`src/rtl/cgra4ml_axi2ram.sv`:
```
// Accelerator stand-in: AXI-Lite config slave (cfg regs + SDP config RAM) driving a
// streaming engine that reads pixel/weight beats and writes their bytewise sum.

module cgra4ml_axi2ram_sdp_ram #(
  parameter int RAM_DEPTH = 16,
  parameter int DATA_W    = 32,
  parameter int STRB_W    = 4,
  parameter int RAM_AW    = (RAM_DEPTH > 1) ? $clog2(RAM_DEPTH) : 1
) (
  input  logic              clk,
  input  logic              i_we,
  input  logic [RAM_AW-1:0] i_waddr,
  input  logic [DATA_W-1:0] i_wdata,
  input  logic [STRB_W-1:0] i_wstrb,
  input  logic [RAM_AW-1:0] i_raddr,
  output logic [DATA_W-1:0] o_rdata
);
  logic [DATA_W-1:0] RAM [0:RAM_DEPTH-1];

  // Contents are deliberately left unreset; software loads them before use.
  always_ff @(posedge clk) begin
    if (i_we) begin
      for (int b = 0; b < STRB_W; b++) begin
        if (i_wstrb[b]) RAM[i_waddr][8*b +: 8] <= i_wdata[8*b +: 8];
      end
    end
  end

  assign o_rdata = RAM[i_raddr];
endmodule

module cgra4ml_axi2ram_controller #(
  parameter int C_S_AXI_DATA_WIDTH = 128,
  parameter int C_S_AXI_ADDR_WIDTH = 32,
  parameter int LSB                = $clog2(C_S_AXI_DATA_WIDTH) - 3,
  parameter int ADDR_WIDTH         = 40,
  parameter int DATA_WR_WIDTH      = 32,
  parameter int DATA_RD_WIDTH      = 32,
  parameter int STRB_WIDTH         = 4,
  parameter int RAM_DEPTH          = 16
) (
  input  logic                              clk,
  input  logic                              rstn,
  input  logic [ADDR_WIDTH-1:0]             s_axil_awaddr,
  input  logic [2:0]                        s_axil_awprot,
  input  logic                              s_axil_awvalid,
  output logic                              s_axil_awready,
  input  logic [DATA_WR_WIDTH-1:0]          s_axil_wdata,
  input  logic [STRB_WIDTH-1:0]             s_axil_wstrb,
  input  logic                              s_axil_wvalid,
  output logic                              s_axil_wready,
  output logic [1:0]                        s_axil_bresp,
  output logic                              s_axil_bvalid,
  input  logic                              s_axil_bready,
  input  logic [ADDR_WIDTH-1:0]             s_axil_araddr,
  input  logic [2:0]                        s_axil_arprot,
  input  logic                              s_axil_arvalid,
  output logic                              s_axil_arready,
  output logic [DATA_RD_WIDTH-1:0]          s_axil_rdata,
  output logic [1:0]                        s_axil_rresp,
  output logic                              s_axil_rvalid,
  input  logic                              s_axil_rready,
  output logic                              o_rd_pixel,
  output logic [C_S_AXI_ADDR_WIDTH-LSB-1:0] o_raddr_pixel,
  input  logic [C_S_AXI_DATA_WIDTH-1:0]     i_rdata_pixel,
  output logic                              o_rd_weights,
  output logic [C_S_AXI_ADDR_WIDTH-LSB-1:0] o_raddr_weights,
  input  logic [C_S_AXI_DATA_WIDTH-1:0]     i_rdata_weights,
  output logic                              o_we_output,
  output logic [C_S_AXI_ADDR_WIDTH-LSB-1:0] o_waddr_output,
  output logic [C_S_AXI_DATA_WIDTH-1:0]     o_wdata_output,
  output logic [C_S_AXI_DATA_WIDTH/8-1:0]   o_wstrb_output
);
  localparam int IW     = ADDR_WIDTH - 2;
  localparam int AW     = C_S_AXI_ADDR_WIDTH - LSB;
  localparam int NB     = C_S_AXI_DATA_WIDTH / 8;
  localparam int RAM_AW = (RAM_DEPTH > 1) ? $clog2(RAM_DEPTH) : 1;
  localparam logic [IW-1:0] CFG_WORDS = IW'(16);
  localparam logic [IW-1:0] RAM_END   = IW'(16 + RAM_DEPTH);

  typedef enum logic [2:0] {S_IDLE, S_READ, S_CAPTURE, S_WRITE, S_DONE} state_t;

  function automatic logic [C_S_AXI_DATA_WIDTH-1:0] byte_add_mod256(
    input logic [C_S_AXI_DATA_WIDTH-1:0] a,
    input logic [C_S_AXI_DATA_WIDTH-1:0] b
  );
    logic [C_S_AXI_DATA_WIDTH-1:0] s;
    s = '0;
    for (int k = 0; k < NB; k++) s[8*k +: 8] = a[8*k +: 8] + b[8*k +: 8];
    return s;
  endfunction

  logic [31:0] cfg [0:15];

  state_t                  r_state, w_state_nxt;
  logic                    r_awready, r_bvalid, r_arready, r_rvalid;
  logic [DATA_RD_WIDTH-1:0] r_rdata;
  logic [31:0]             r_idx, r_len;
  logic [AW-1:0]           r_pix_base, r_wgt_base, r_out_base;
  logic [C_S_AXI_DATA_WIDTH-1:0] r_pix_p0, r_wgt_p0;

  logic [IW-1:0]           w_widx, w_ridx;
  logic                    w_wr_fire, w_rd_fire, w_wr_cfg, w_wr_ram, w_rd_cfg, w_rd_ram;
  logic [3:0]              w_wr_cfg_idx;
  logic [RAM_AW-1:0]       w_ram_widx, w_ram_ridx;
  logic [DATA_WR_WIDTH-1:0] w_ram_rdata;
  logic [DATA_RD_WIDTH-1:0] w_rd_word;
  logic                    w_start, w_busy_nxt, w_done_nxt, w_rd, w_we;
  logic [31:0]             w_idx_inc;
  logic                    w_unused;

  assign w_unused = &{1'b0, s_axil_awprot, s_axil_arprot, s_axil_awaddr[1:0], s_axil_araddr[1:0]};

  assign w_widx       = s_axil_awaddr[ADDR_WIDTH-1:2];
  assign w_ridx       = s_axil_araddr[ADDR_WIDTH-1:2];
  assign w_wr_fire    = r_awready & s_axil_awvalid & s_axil_wvalid;
  assign w_rd_fire    = r_arready & s_axil_arvalid;
  assign w_wr_cfg     = (w_widx < CFG_WORDS);
  assign w_wr_ram     = !w_wr_cfg && (w_widx < RAM_END);
  assign w_rd_cfg     = (w_ridx < CFG_WORDS);
  assign w_rd_ram     = !w_rd_cfg && (w_ridx < RAM_END);
  assign w_wr_cfg_idx = w_widx[3:0];
  assign w_ram_widx   = RAM_AW'(w_widx - CFG_WORDS);
  assign w_ram_ridx   = RAM_AW'(w_ridx - CFG_WORDS);

  // A start is recognised on the same edge the CTRL write lands, so READ follows next cycle.
  assign w_start = w_wr_fire && w_wr_cfg && (w_wr_cfg_idx == 4'd0) &&
                   s_axil_wstrb[0] && s_axil_wdata[0] && (r_state == S_IDLE);

  cgra4ml_axi2ram_sdp_ram #(
    .RAM_DEPTH (RAM_DEPTH),
    .DATA_W    (DATA_WR_WIDTH),
    .STRB_W    (STRB_WIDTH),
    .RAM_AW    (RAM_AW)
  ) sdp_ram (
    .clk     (clk),
    .i_we    (w_wr_fire && w_wr_ram),
    .i_waddr (w_ram_widx),
    .i_wdata (s_axil_wdata),
    .i_wstrb (s_axil_wstrb),
    .i_raddr (w_ram_ridx),
    .o_rdata (w_ram_rdata)
  );

  always_comb begin
    w_rd_word = '0;
    if (w_rd_cfg)      w_rd_word = DATA_RD_WIDTH'(cfg[w_ridx[3:0]]);
    else if (w_rd_ram) w_rd_word = DATA_RD_WIDTH'(w_ram_rdata);
  end

  // AXI-Lite channel handshakes
  always_ff @(posedge clk or negedge rstn) begin
    if (!rstn) begin
      r_awready <= 1'b0;
      r_bvalid  <= 1'b0;
      r_arready <= 1'b0;
      r_rvalid  <= 1'b0;
      r_rdata   <= '0;
    end else begin
      r_awready <= s_axil_awvalid && s_axil_wvalid && !r_bvalid && !r_awready;
      if (w_wr_fire)          r_bvalid <= 1'b1;
      else if (s_axil_bready) r_bvalid <= 1'b0;
      r_arready <= s_axil_arvalid && !r_rvalid && !r_arready;
      if (w_rd_fire) begin
        r_rvalid <= 1'b1;
        r_rdata  <= w_rd_word;
      end else if (s_axil_rready) begin
        r_rvalid <= 1'b0;
      end
    end
  end

  assign s_axil_awready = r_awready;
  assign s_axil_wready  = r_awready;
  assign s_axil_bresp   = 2'b00;
  assign s_axil_bvalid  = r_bvalid;
  assign s_axil_arready = r_arready;
  assign s_axil_rdata   = r_rdata;
  assign s_axil_rresp   = 2'b00;
  assign s_axil_rvalid  = r_rvalid;

  assign w_idx_inc = r_idx + 32'd1;

  always_comb begin
    w_state_nxt = r_state;
    unique case (r_state)
      S_IDLE:    if (w_start) w_state_nxt = (cfg[5] == 32'd0) ? S_DONE : S_READ;
      S_READ:    w_state_nxt = S_CAPTURE;
      S_CAPTURE: w_state_nxt = S_WRITE;
      S_WRITE:   w_state_nxt = (w_idx_inc < r_len) ? S_READ : S_DONE;
      S_DONE:    w_state_nxt = S_IDLE;
      default:   w_state_nxt = S_IDLE;
    endcase
  end

  assign w_busy_nxt = w_state_nxt inside {S_READ, S_CAPTURE, S_WRITE};
  assign w_done_nxt = (w_state_nxt == S_DONE) || (cfg[1][1] && !w_start);

  // Register file: CTRL bit0 self-clears, STATUS mirrors the engine's next state.
  always_ff @(posedge clk or negedge rstn) begin
    if (!rstn) begin
      for (int i = 0; i < 16; i++) cfg[i] <= '0;
    end else begin
      if (w_wr_fire && w_wr_cfg && ((w_wr_cfg_idx != 4'd0) || (r_state == S_IDLE))) begin
        for (int b = 0; b < 4; b++) begin
          if (s_axil_wstrb[b]) cfg[w_wr_cfg_idx][8*b +: 8] <= s_axil_wdata[8*b +: 8];
        end
      end
      cfg[0][0] <= 1'b0;
      cfg[1]    <= {30'd0, w_done_nxt, w_busy_nxt};
    end
  end

  // Engine control; job parameters are latched at start
  always_ff @(posedge clk or negedge rstn) begin
    if (!rstn) begin
      r_state    <= S_IDLE;
      r_idx      <= '0;
      r_len      <= '0;
      r_pix_base <= '0;
      r_wgt_base <= '0;
      r_out_base <= '0;
    end else begin
      r_state <= w_state_nxt;
      if (w_start) begin
        r_idx      <= '0;
        r_len      <= cfg[5];
        r_pix_base <= cfg[2][C_S_AXI_ADDR_WIDTH-1:LSB];
        r_wgt_base <= cfg[3][C_S_AXI_ADDR_WIDTH-1:LSB];
        r_out_base <= cfg[4][C_S_AXI_ADDR_WIDTH-1:LSB];
      end else if (r_state == S_WRITE) begin
        r_idx <= w_idx_inc;
      end
    end
  end

  // Capture stage: memory data arrives the cycle after the read strobe
  always_ff @(posedge clk) begin
    if (r_state == S_CAPTURE) begin
      r_pix_p0 <= i_rdata_pixel;
      r_wgt_p0 <= i_rdata_weights;
    end
  end

  assign w_rd = (r_state == S_READ);
  assign w_we = (r_state == S_WRITE);

  assign o_rd_pixel      = w_rd;
  assign o_rd_weights    = w_rd;
  assign o_raddr_pixel   = w_rd ? r_pix_base + r_idx[AW-1:0] : '0;
  assign o_raddr_weights = w_rd ? r_wgt_base + r_idx[AW-1:0] : '0;
  assign o_we_output     = w_we;
  assign o_waddr_output  = w_we ? r_out_base + r_idx[AW-1:0] : '0;
  assign o_wdata_output  = w_we ? byte_add_mod256(r_pix_p0, r_wgt_p0) : '0;
  assign o_wstrb_output  = {NB{w_we}};
endmodule

module cgra4ml_axi2ram_oc_top #(
  parameter int C_S_AXI_DATA_WIDTH = 128,
  parameter int C_S_AXI_ADDR_WIDTH = 32,
  parameter int LSB                = $clog2(C_S_AXI_DATA_WIDTH) - 3,
  parameter int ADDR_WIDTH         = 40,
  parameter int DATA_WR_WIDTH      = 32,
  parameter int DATA_RD_WIDTH      = 32,
  parameter int STRB_WIDTH         = 4,
  parameter int RAM_DEPTH          = 16
) (
  input  logic                              clk,
  input  logic                              rstn,
  input  logic [ADDR_WIDTH-1:0]             s_axil_awaddr,
  input  logic [2:0]                        s_axil_awprot,
  input  logic                              s_axil_awvalid,
  output logic                              s_axil_awready,
  input  logic [DATA_WR_WIDTH-1:0]          s_axil_wdata,
  input  logic [STRB_WIDTH-1:0]             s_axil_wstrb,
  input  logic                              s_axil_wvalid,
  output logic                              s_axil_wready,
  output logic [1:0]                        s_axil_bresp,
  output logic                              s_axil_bvalid,
  input  logic                              s_axil_bready,
  input  logic [ADDR_WIDTH-1:0]             s_axil_araddr,
  input  logic [2:0]                        s_axil_arprot,
  input  logic                              s_axil_arvalid,
  output logic                              s_axil_arready,
  output logic [DATA_RD_WIDTH-1:0]          s_axil_rdata,
  output logic [1:0]                        s_axil_rresp,
  output logic                              s_axil_rvalid,
  input  logic                              s_axil_rready,
  output logic                              o_rd_pixel,
  output logic [C_S_AXI_ADDR_WIDTH-LSB-1:0] o_raddr_pixel,
  input  logic [C_S_AXI_DATA_WIDTH-1:0]     i_rdata_pixel,
  output logic                              o_rd_weights,
  output logic [C_S_AXI_ADDR_WIDTH-LSB-1:0] o_raddr_weights,
  input  logic [C_S_AXI_DATA_WIDTH-1:0]     i_rdata_weights,
  output logic                              o_we_output,
  output logic [C_S_AXI_ADDR_WIDTH-LSB-1:0] o_waddr_output,
  output logic [C_S_AXI_DATA_WIDTH-1:0]     o_wdata_output,
  output logic [C_S_AXI_DATA_WIDTH/8-1:0]   o_wstrb_output
);
  cgra4ml_axi2ram_controller #(
    .C_S_AXI_DATA_WIDTH (C_S_AXI_DATA_WIDTH),
    .C_S_AXI_ADDR_WIDTH (C_S_AXI_ADDR_WIDTH),
    .LSB                (LSB),
    .ADDR_WIDTH         (ADDR_WIDTH),
    .DATA_WR_WIDTH      (DATA_WR_WIDTH),
    .DATA_RD_WIDTH      (DATA_RD_WIDTH),
    .STRB_WIDTH         (STRB_WIDTH),
    .RAM_DEPTH          (RAM_DEPTH)
  ) CONTROLLER (.*);
endmodule

module cgra4ml_axi2ram #(
  parameter int C_S_AXI_DATA_WIDTH = 128,
  parameter int C_S_AXI_ADDR_WIDTH = 32,
  parameter int LSB                = $clog2(C_S_AXI_DATA_WIDTH) - 3,
  parameter int ADDR_WIDTH         = 40,
  parameter int DATA_WR_WIDTH      = 32,
  parameter int DATA_RD_WIDTH      = 32,
  parameter int STRB_WIDTH         = 4,
  parameter int RAM_DEPTH          = 16
) (
  input  logic                              clk,
  input  logic                              rstn,
  input  logic [ADDR_WIDTH-1:0]             s_axil_awaddr,
  input  logic [2:0]                        s_axil_awprot,
  input  logic                              s_axil_awvalid,
  output logic                              s_axil_awready,
  input  logic [DATA_WR_WIDTH-1:0]          s_axil_wdata,
  input  logic [STRB_WIDTH-1:0]             s_axil_wstrb,
  input  logic                              s_axil_wvalid,
  output logic                              s_axil_wready,
  output logic [1:0]                        s_axil_bresp,
  output logic                              s_axil_bvalid,
  input  logic                              s_axil_bready,
  input  logic [ADDR_WIDTH-1:0]             s_axil_araddr,
  input  logic [2:0]                        s_axil_arprot,
  input  logic                              s_axil_arvalid,
  output logic                              s_axil_arready,
  output logic [DATA_RD_WIDTH-1:0]          s_axil_rdata,
  output logic [1:0]                        s_axil_rresp,
  output logic                              s_axil_rvalid,
  input  logic                              s_axil_rready,
  output logic                              o_rd_pixel,
  output logic [C_S_AXI_ADDR_WIDTH-LSB-1:0] o_raddr_pixel,
  input  logic [C_S_AXI_DATA_WIDTH-1:0]     i_rdata_pixel,
  output logic                              o_rd_weights,
  output logic [C_S_AXI_ADDR_WIDTH-LSB-1:0] o_raddr_weights,
  input  logic [C_S_AXI_DATA_WIDTH-1:0]     i_rdata_weights,
  output logic                              o_we_output,
  output logic [C_S_AXI_ADDR_WIDTH-LSB-1:0] o_waddr_output,
  output logic [C_S_AXI_DATA_WIDTH-1:0]     o_wdata_output,
  output logic [C_S_AXI_DATA_WIDTH/8-1:0]   o_wstrb_output
);
  cgra4ml_axi2ram_oc_top #(
    .C_S_AXI_DATA_WIDTH (C_S_AXI_DATA_WIDTH),
    .C_S_AXI_ADDR_WIDTH (C_S_AXI_ADDR_WIDTH),
    .LSB                (LSB),
    .ADDR_WIDTH         (ADDR_WIDTH),
    .DATA_WR_WIDTH      (DATA_WR_WIDTH),
    .DATA_RD_WIDTH      (DATA_RD_WIDTH),
    .STRB_WIDTH         (STRB_WIDTH),
    .RAM_DEPTH          (RAM_DEPTH)
  ) OC_TOP (.*);
endmodule

```
`config.mk`:
```
export PLATFORM = ihp-sg13g2
export DESIGN_NAME = cgra4ml_axi2ram
export DESIGN_NICKNAME = d
export VERILOG_FILES = /design/src/rtl/cgra4ml_axi2ram.sv
export SDC_FILE = /design/constraint.sdc
export NUM_CORES = 2
export LEC_CHECK = 0
export ABC_AREA = 1
export BUFFER_PORTS_ARGS = -buffer_cell sg13g2_buf_2
export CORE_UTILIZATION = 30
export CTS_CLUSTER_SIZE = 6
export DETAILED_ROUTE_END_ITERATION = 10
export REMOVE_ABC_BUFFERS = 1
export SLEW_MARGIN = 15
export SYNTH_ARGS = -nofsm -noshare
export SYNTH_HDL_FRONTEND = slang
export SYNTH_SLANG_ARGS = --single-unit
```
`constraint.sdc`:
```
create_clock -name clk -period 4 [get_ports clk]
set_input_delay 0.4 -clock clk [delete_from_list [all_inputs] [get_ports clk]]
set_output_delay 0.4 -clock clk [all_outputs]
set_load 0.03 [all_outputs]
```
* After elaboration in Yosys (flattened, before gate mapping)
Memories as Yosys holds them, arrays and structs flattened.
Index checks and enable logic that the tools add are counted.
** Operators by class
- Mux-type cells :: 50
- $lt $le $gt $ge :: 8
- Reduce and logical (&&, ||, !) cells :: 33
- $add $sub $neg :: 22
- Equal/unequal tests :: 7
- Bitwise logic cells :: 5
** Operators by type and width (count)
- $mux W512 :: 7
- $bwmux W512 :: 4
- $demux W32 S4 :: 4
- $mux W32 :: 7
- $add A8 B8 Y8 :: 16
- $bmux W32 S4 :: 1
- $mux W128 :: 1
- $add A28 B28 Y28 :: 3
- $mux W28 :: 3
- $lt A38 B5 Y1 const B :: 2
- $lt A38 B6 Y1 const B :: 2
- $add A32 B1 Y32 const B :: 1
- $logic_not A32 Y1 :: 1
- $lt A32 B32 Y1 :: 1
- $mux W24 :: 1
- $logic_and A1 B1 Y1 :: 16
- $mux W1 :: 16
- $mux W16 :: 1
- $eq A3 B2 Y1 const B :: 4
- $pmux W3 S4 :: 1
- $ge A5 B5 Y1 const B :: 2
- $not A4 Y5 :: 2
- $mux W3 :: 3
- $mux W8 :: 1
- 12 further kinds :: 25
** Storage, ports and cells
- Output and inout port bits :: 272
- Memory bits (writable) :: 512
- Memories kept :: 1
- Input port bits :: 385
- Register bits after elaboration :: 924
** Memories
- OC_TOP.CONTROLLER.sdp_ram.RAM :: depth 16, bits a word 32, rd ports 1, clocked after memory_dff 0, write ports 1, line 18 : logic [DATA_W-1:0] RAM [0:RAM_DEPTH-1];

* Depth between registers and ports, before layout
- Depth after elaboration :: 16
- Mapped depth :: 35
- Gate-level depth less buffers :: 34

* Cells and area by module
Synthesis repeated with hierarchy kept, for this count alone.
** Unflattened totals
- Cells, all modules :: 8806
- Area, all modules :: 135964.0 µm²
** By module, submodules not included
- cgra4ml_axi2ram_controller :: seq. area each 45265.7 µm², instances 1, cells an instance 5655, area an instance 87860.6 µm²
- cgra4ml_axi2ram_sdp_ram :: seq. area each 25082.3 µm², instances 1, cells an instance 3151, area an instance 48103.4 µm²

* Worst setup path before layout
OpenSTA, ideal clock, no wires.
- Kind :: flip-flop to output port
- From :: register OC_TOP.CONTROLLER.r_idx[0]
- To :: output o_waddr_output[26]
- Data arrival time :: 2.389 ns
- Buffers on the path :: 2
- Slack :: 1.211 ns
- Cell stages (with the launch flop) :: 31
- Data required time :: 3.600 ns
- Path through :: dfrbpq_1 -> buf_8 -> buf_1 -> nand2_1 -> inv_1 -> nand2_1 -> nand2_1 -> nand2_1 -> nand2b_1 -> nand3_1 -> nand2_1 -> nand3_1 -> nand2_1 -> nand3_1 -> nand2_1 -> nand3_1 -> nand2_1 -> nand3_1 -> nand2_1 -> nand3_1 -> nand2_1 -> nand3_1 -> nand2_1 -> nand3_1 -> nand2_1 -> nand2_1 -> nand2_1 -> nand2_1 -> a21oi_1 -> o21ai_1 -> nor2b_1
** Between the ends
- Word-level cells in the longest chain between the ends :: 2
** Ends and longest elaborated chain
- from (decl) :: line 98 : logic [31:0] r_idx, r_len;
- from (signal assigned) :: line 232 : r_idx <= w_idx_inc;
- $add A28 B28 Y28 :: line 253 : assign o_waddr_output = w_we ? r_out_base + r_idx[AW-1:0] : '0;
- $mux W28 :: line 253
- to (decl) :: line 350 : output logic [C_S_AXI_ADDR_WIDTH-LSB-1:0] o_waddr_output,
No other way between the ends.

* Worst setup path after layout
- From :: register OC_TOP.CONTROLLER.r_idx[1]
- To :: output o_waddr_output[2]
Same word-level chain as after synthesis.

==> flow_summary_export.csv <==
group,metric,value,unit
cells_and_area,drive_above_1_share,10.71,%
run_status,violations,"max-fanout violations",
route,ant_nets,0,
clock_network,numCtsBuffers,321,
sta,slew_violations,0,
worst_setup_path,worstSetupPathType,"reg -> out",
clock_network,cts_buffer_depth,4,
worst_setup_path,crit_buf_inv,33,
grt,gr-usage-metal3,15.93,%
worst_setup_path,cp-end-kind,"primary output",
cells_and_area,fin_cells,10460,
logic_synthesis,synthCells,8303,
sta,setup_tns,0,ns
grt,grt_pass1_vias,62760,
worst_setup_path,slowest_delay,0.21,ns
power,power,38830,uW
logic_synthesis,ys_types,35,
route,vias,64260,
die,rows,174,
place,dp.cells,9950,
grt,use_metal2,19.95,%
logic_synthesis,ys_seq_area_share,53.80,%
die,dieArea,483300,um2
grt,grt_pass1_wl,500800,um
die,start_util,30.14,%
logic_synthesis,synthFlopType,"dfrbpq_1",
worst_setup_path,critical_path.most_common_cell,"buf_1",
sta,relSlewSlack,53.89,%
sta,rsz0062_at_grt,"true",
power,power_density,239.9,nW/um2
grt,antenna_found_initial,11,
clock_network,cts_tree,"built",
route,wl,357600,um
grt,grt_overflow_total,0,
clock_network,insertion_delay,0.47,ns
logic_synthesis,avgSynthCellArea,15.75,um2
worst_setup_path,critPathRequiredTime,3.60,ns
worst_setup_path,crit_family,"buffers and inverters",
die,die_h,695.2,um
place,dp_hpwl,280900,um
sta,clock_skew,0.04425,ns
place,gp_congestion,0.5656,
place,place_ws,0.1981,ns
sta,fmax,261.3,MHz
grt,grtUsageTotal,9.068,%
route,drc,0,
grt,top_usage_layer,"Metal2",
route,wl_per_cell,34.19,um
die,die_w,695.2,um
place,io_buffers,642,
sta,fin_ws,0.1725,ns
route,dr.pass1.iters,5,
cells_and_area,fin_nets,10820,
die,taps,0,
grt,use_metal4,0.7064,%
sta,fin_crit_sh,95.69,%
route,vias_per_cell,6.145,
die,fp.coreArea,433800,um2
route,wl_metal3,172200,um
sta,hold_viol,0,
worst_setup_path,start_kind,"register",
run_status,outcome,"finished with violations",
power,p_leak,18.01,uW
sta,worst_pin_slew,1.156,ns
grt,grt_start_max_net_pins,17,
logic_synthesis,syn_area,130800,um2
clock_network,path_clk_slew,0.02,ns
job,max_cap_viol_count,0,
sta,drv_fanout,1,
route,dr_wl_metal4,18620,um
power,ir_worst_vdd,14.72,mV
worst_setup_path,crit_fanout,6,
die,num_io_pins,657,
route,metal2Wirelength,166500,um
worst_setup_path,cp_slowest_cell,"dfrbpq_2",
sta,setup_violations,0,
clock_network,cts-root-buf,"buf_16",
cells_and_area,nFillCells,27060,
logic_synthesis,ys_warn_count,1,
clock_network,cts_max_level,6,
route,initialDrtViolationCount,3900,
logic_synthesis,synth-seq-cells,1436,
worst_setup_path,worstPathArrival,3.43,ns
clock_network,cts_num_sinks,1436,
sta,min_period,3.828,ns
cells_and_area,areaGrowthSynthToFinish,23.79,%
min_path,min_path_type,"in -> reg",
## registers in the layout, summed over array words and instances (netlist names)
| name | count |
|---|---|
| OC_TOP.CONTROLLER.s_axil_awready | 1 |
| OC_TOP.CONTROLLER.r_len | 32 |
| OC_TOP.CONTROLLER.s_axil_bvalid | 1 |
| OC_TOP.CONTROLLER.r_state | 3 |
| OC_TOP.CONTROLLER.r_wgt_p0 | 128 |
| OC_TOP.CONTROLLER.r_wgt_base | 28 |
| OC_TOP.CONTROLLER.sdp_ram.RAM | 512 |
| OC_TOP.CONTROLLER.r_idx | 32 |
| OC_TOP.CONTROLLER.s_axil_rdata | 32 |
| OC_TOP.CONTROLLER.r_pix_base | 28 |
| OC_TOP.CONTROLLER.cfg | 481 |
| OC_TOP.CONTROLLER.s_axil_arready | 1 |
| OC_TOP.CONTROLLER.r_pix_p0 | 128 |
| OC_TOP.CONTROLLER.s_axil_rvalid | 1 |
| OC_TOP.CONTROLLER.r_out_base | 28 |
## worst reg2reg max path: stages, from the launching register on
cell and delay (ns):
dfrbpq_2 0.21, buf_1 0.19, nand2_2 0.11, nor2b_2 0.09
nand3_1 0.16, nor2_2 0.10, nand4_1 0.22, nor2_2 0.18
nand3_1 0.20, nor2_2 0.13, nand2_2 0.10, nor2_2 0.10
nand3_1 0.21, nor2_2 0.13, nand2_2 0.08, nor2_2 0.07
nand2_2 0.08, nor2_2 0.10, nand2b_2 0.10, nor3_2 0.17
nand3_1 0.17, nand2b_2 0.07, nand3b_1 0.12, nand2_2 0.05
nor2_2 0.04, nand2_1 0.05, nand4_1 0.16, nand3_1 0.06
## cell families (layout without fill, tap and decap cells)
| family | count (synthesis) | in the layout | synth area share, % |
|---|---|---|---|
| xor gates and xnor gates | 140 | 140 | 1.554 |
| and+or+nand+nor | 3192 | 3192 | 19.47 |
| DFF | 1436 | 1436 | 53.80 |
| other | 2 | 777 | 0.01110 |
| muxes | 337 | 337 | 4.676 |
| AOI/OAI and AO/OA | 2050 | 2050 | 14.67 |
| buffers and inverters | 1146 | 2526 | 5.813 |
## synth_stat cells, drive strengths merged (35+ instances only)
cell type,number,area (um2)
nand3,299,2713
xnor2,35,508.0
buf,719,5276
nand2b,362,3295
mux2,337,6115
nor2,284,2090
nor3,153,1395
a22oi,182,1974
inv,427,2324
a21oi,517,4690
o21ai,1294,11740
nor2b,135,1228
xor2,105,1524
nand2,1840,13380
dfrbpq,1436,70350
## power by group
part,switching (uW),internal (uW),total [uW]
sequential,107,19500,19600
clock,5380,12300,17600
combinational,1020,528,1550
total,6500,32300,38800
## stage by stage
stage	utilization [%]	hold slack (ns)	area, um2
finish	37.31	0.1268	161900
global route	37.31	0.001364	161800
CTS	36.99	0.0004233	160500
detailed placement	33.20	0.2561	144000
global placement	33.20	0.2582	144000
floorplan	-	0.2657	131100
## worst paths after layout
| check | slack [ns] | start | depth (start not counted) | end |
|---|---|---|---|---|
| worst min-delay path | 0.13 | s_axil_bready | 2 | OC_TOP.CONTROLLER.s_axil_bvalid$_DFFE_PN0P_ |
| worst max register to register | 0.45 | OC_TOP.CONTROLLER.r_idx[0]$_DFFE_PN0P_ | 27 | OC_TOP.CONTROLLER.cfg[448]$_DFF_PN0_ |
| min in group asynchronous | 0.41 | rstn | 2 | OC_TOP.CONTROLLER.cfg[181]$_DFFE_PN0P_ |
| worst min register to register | 0.27 | OC_TOP.CONTROLLER.s_axil_bvalid$_DFFE_PN0P_ | 1 | OC_TOP.CONTROLLER.s_axil_awready$_DFF_PN0_ |
| max in group asynchronous | 2.45 | rstn | 6 | OC_TOP.CONTROLLER.cfg[13]$_DFFE_PN0P_ |
| worst max-delay path | 0.17 | OC_TOP.CONTROLLER.r_idx[1]$_DFFE_PN0P_ | 38 | o_waddr_output[2] |
## layout by cell type, fill, tap and decap left out, types with 23 or more instances in the layout
master         instances
xnor2_1               35
nand2_1             1786
a21oi_1              508
nor4_1                25
buf_1                979
o21ai_1             1294
buf_2                662
dlygate4sd3_1         92
dfrbpq_1            1433
tiehi                768
nand3b_1              23
inv_1                427
nor2b_1              132
a21o_1                28
nor3_1               150
nand2_2               54
nand3_1              299
a22oi_1              182
a221oi_1              29
nor2_1               269
xor2_1               105
mux2_1               337
nand2b_1             358
buf_16               337
and3_1                24
## routing by layer
metal / part of all wire (%) / vias up
Metal5: 0.072 / -
Metal4: 5.2 / 40
Metal3: 48 / 1861
Metal2: 47 / 30100
Metal1: - / 32270
## final cells by class
cell class / instances / area [um2] / share of cell area [%]
sequential: 1436 / 70350 / 43.46
clock inverter: 1 / 5.443 / 0.003363
inverter: 427 / 2326 / 1.437
multi-input combinational: 5719 / 53070 / 32.79
clock buffer: 338 / 15310 / 9.458
antenna: 5 / 27.22 / 0.01681
tie: 772 / 5603 / 3.461
timing repair buffer: 1760 / 15170 / 9.371
## timing repair
item                       CTS  global route
hold buffers                59            33
setup endpoints to repair   16            26
resized for setup           22            76
pin swaps                    3            28
cloned                       0             0
setup buffers                3            69
hold endpoints to repair    59            33
Note: power is estimated with default switching activity, not from simulation.
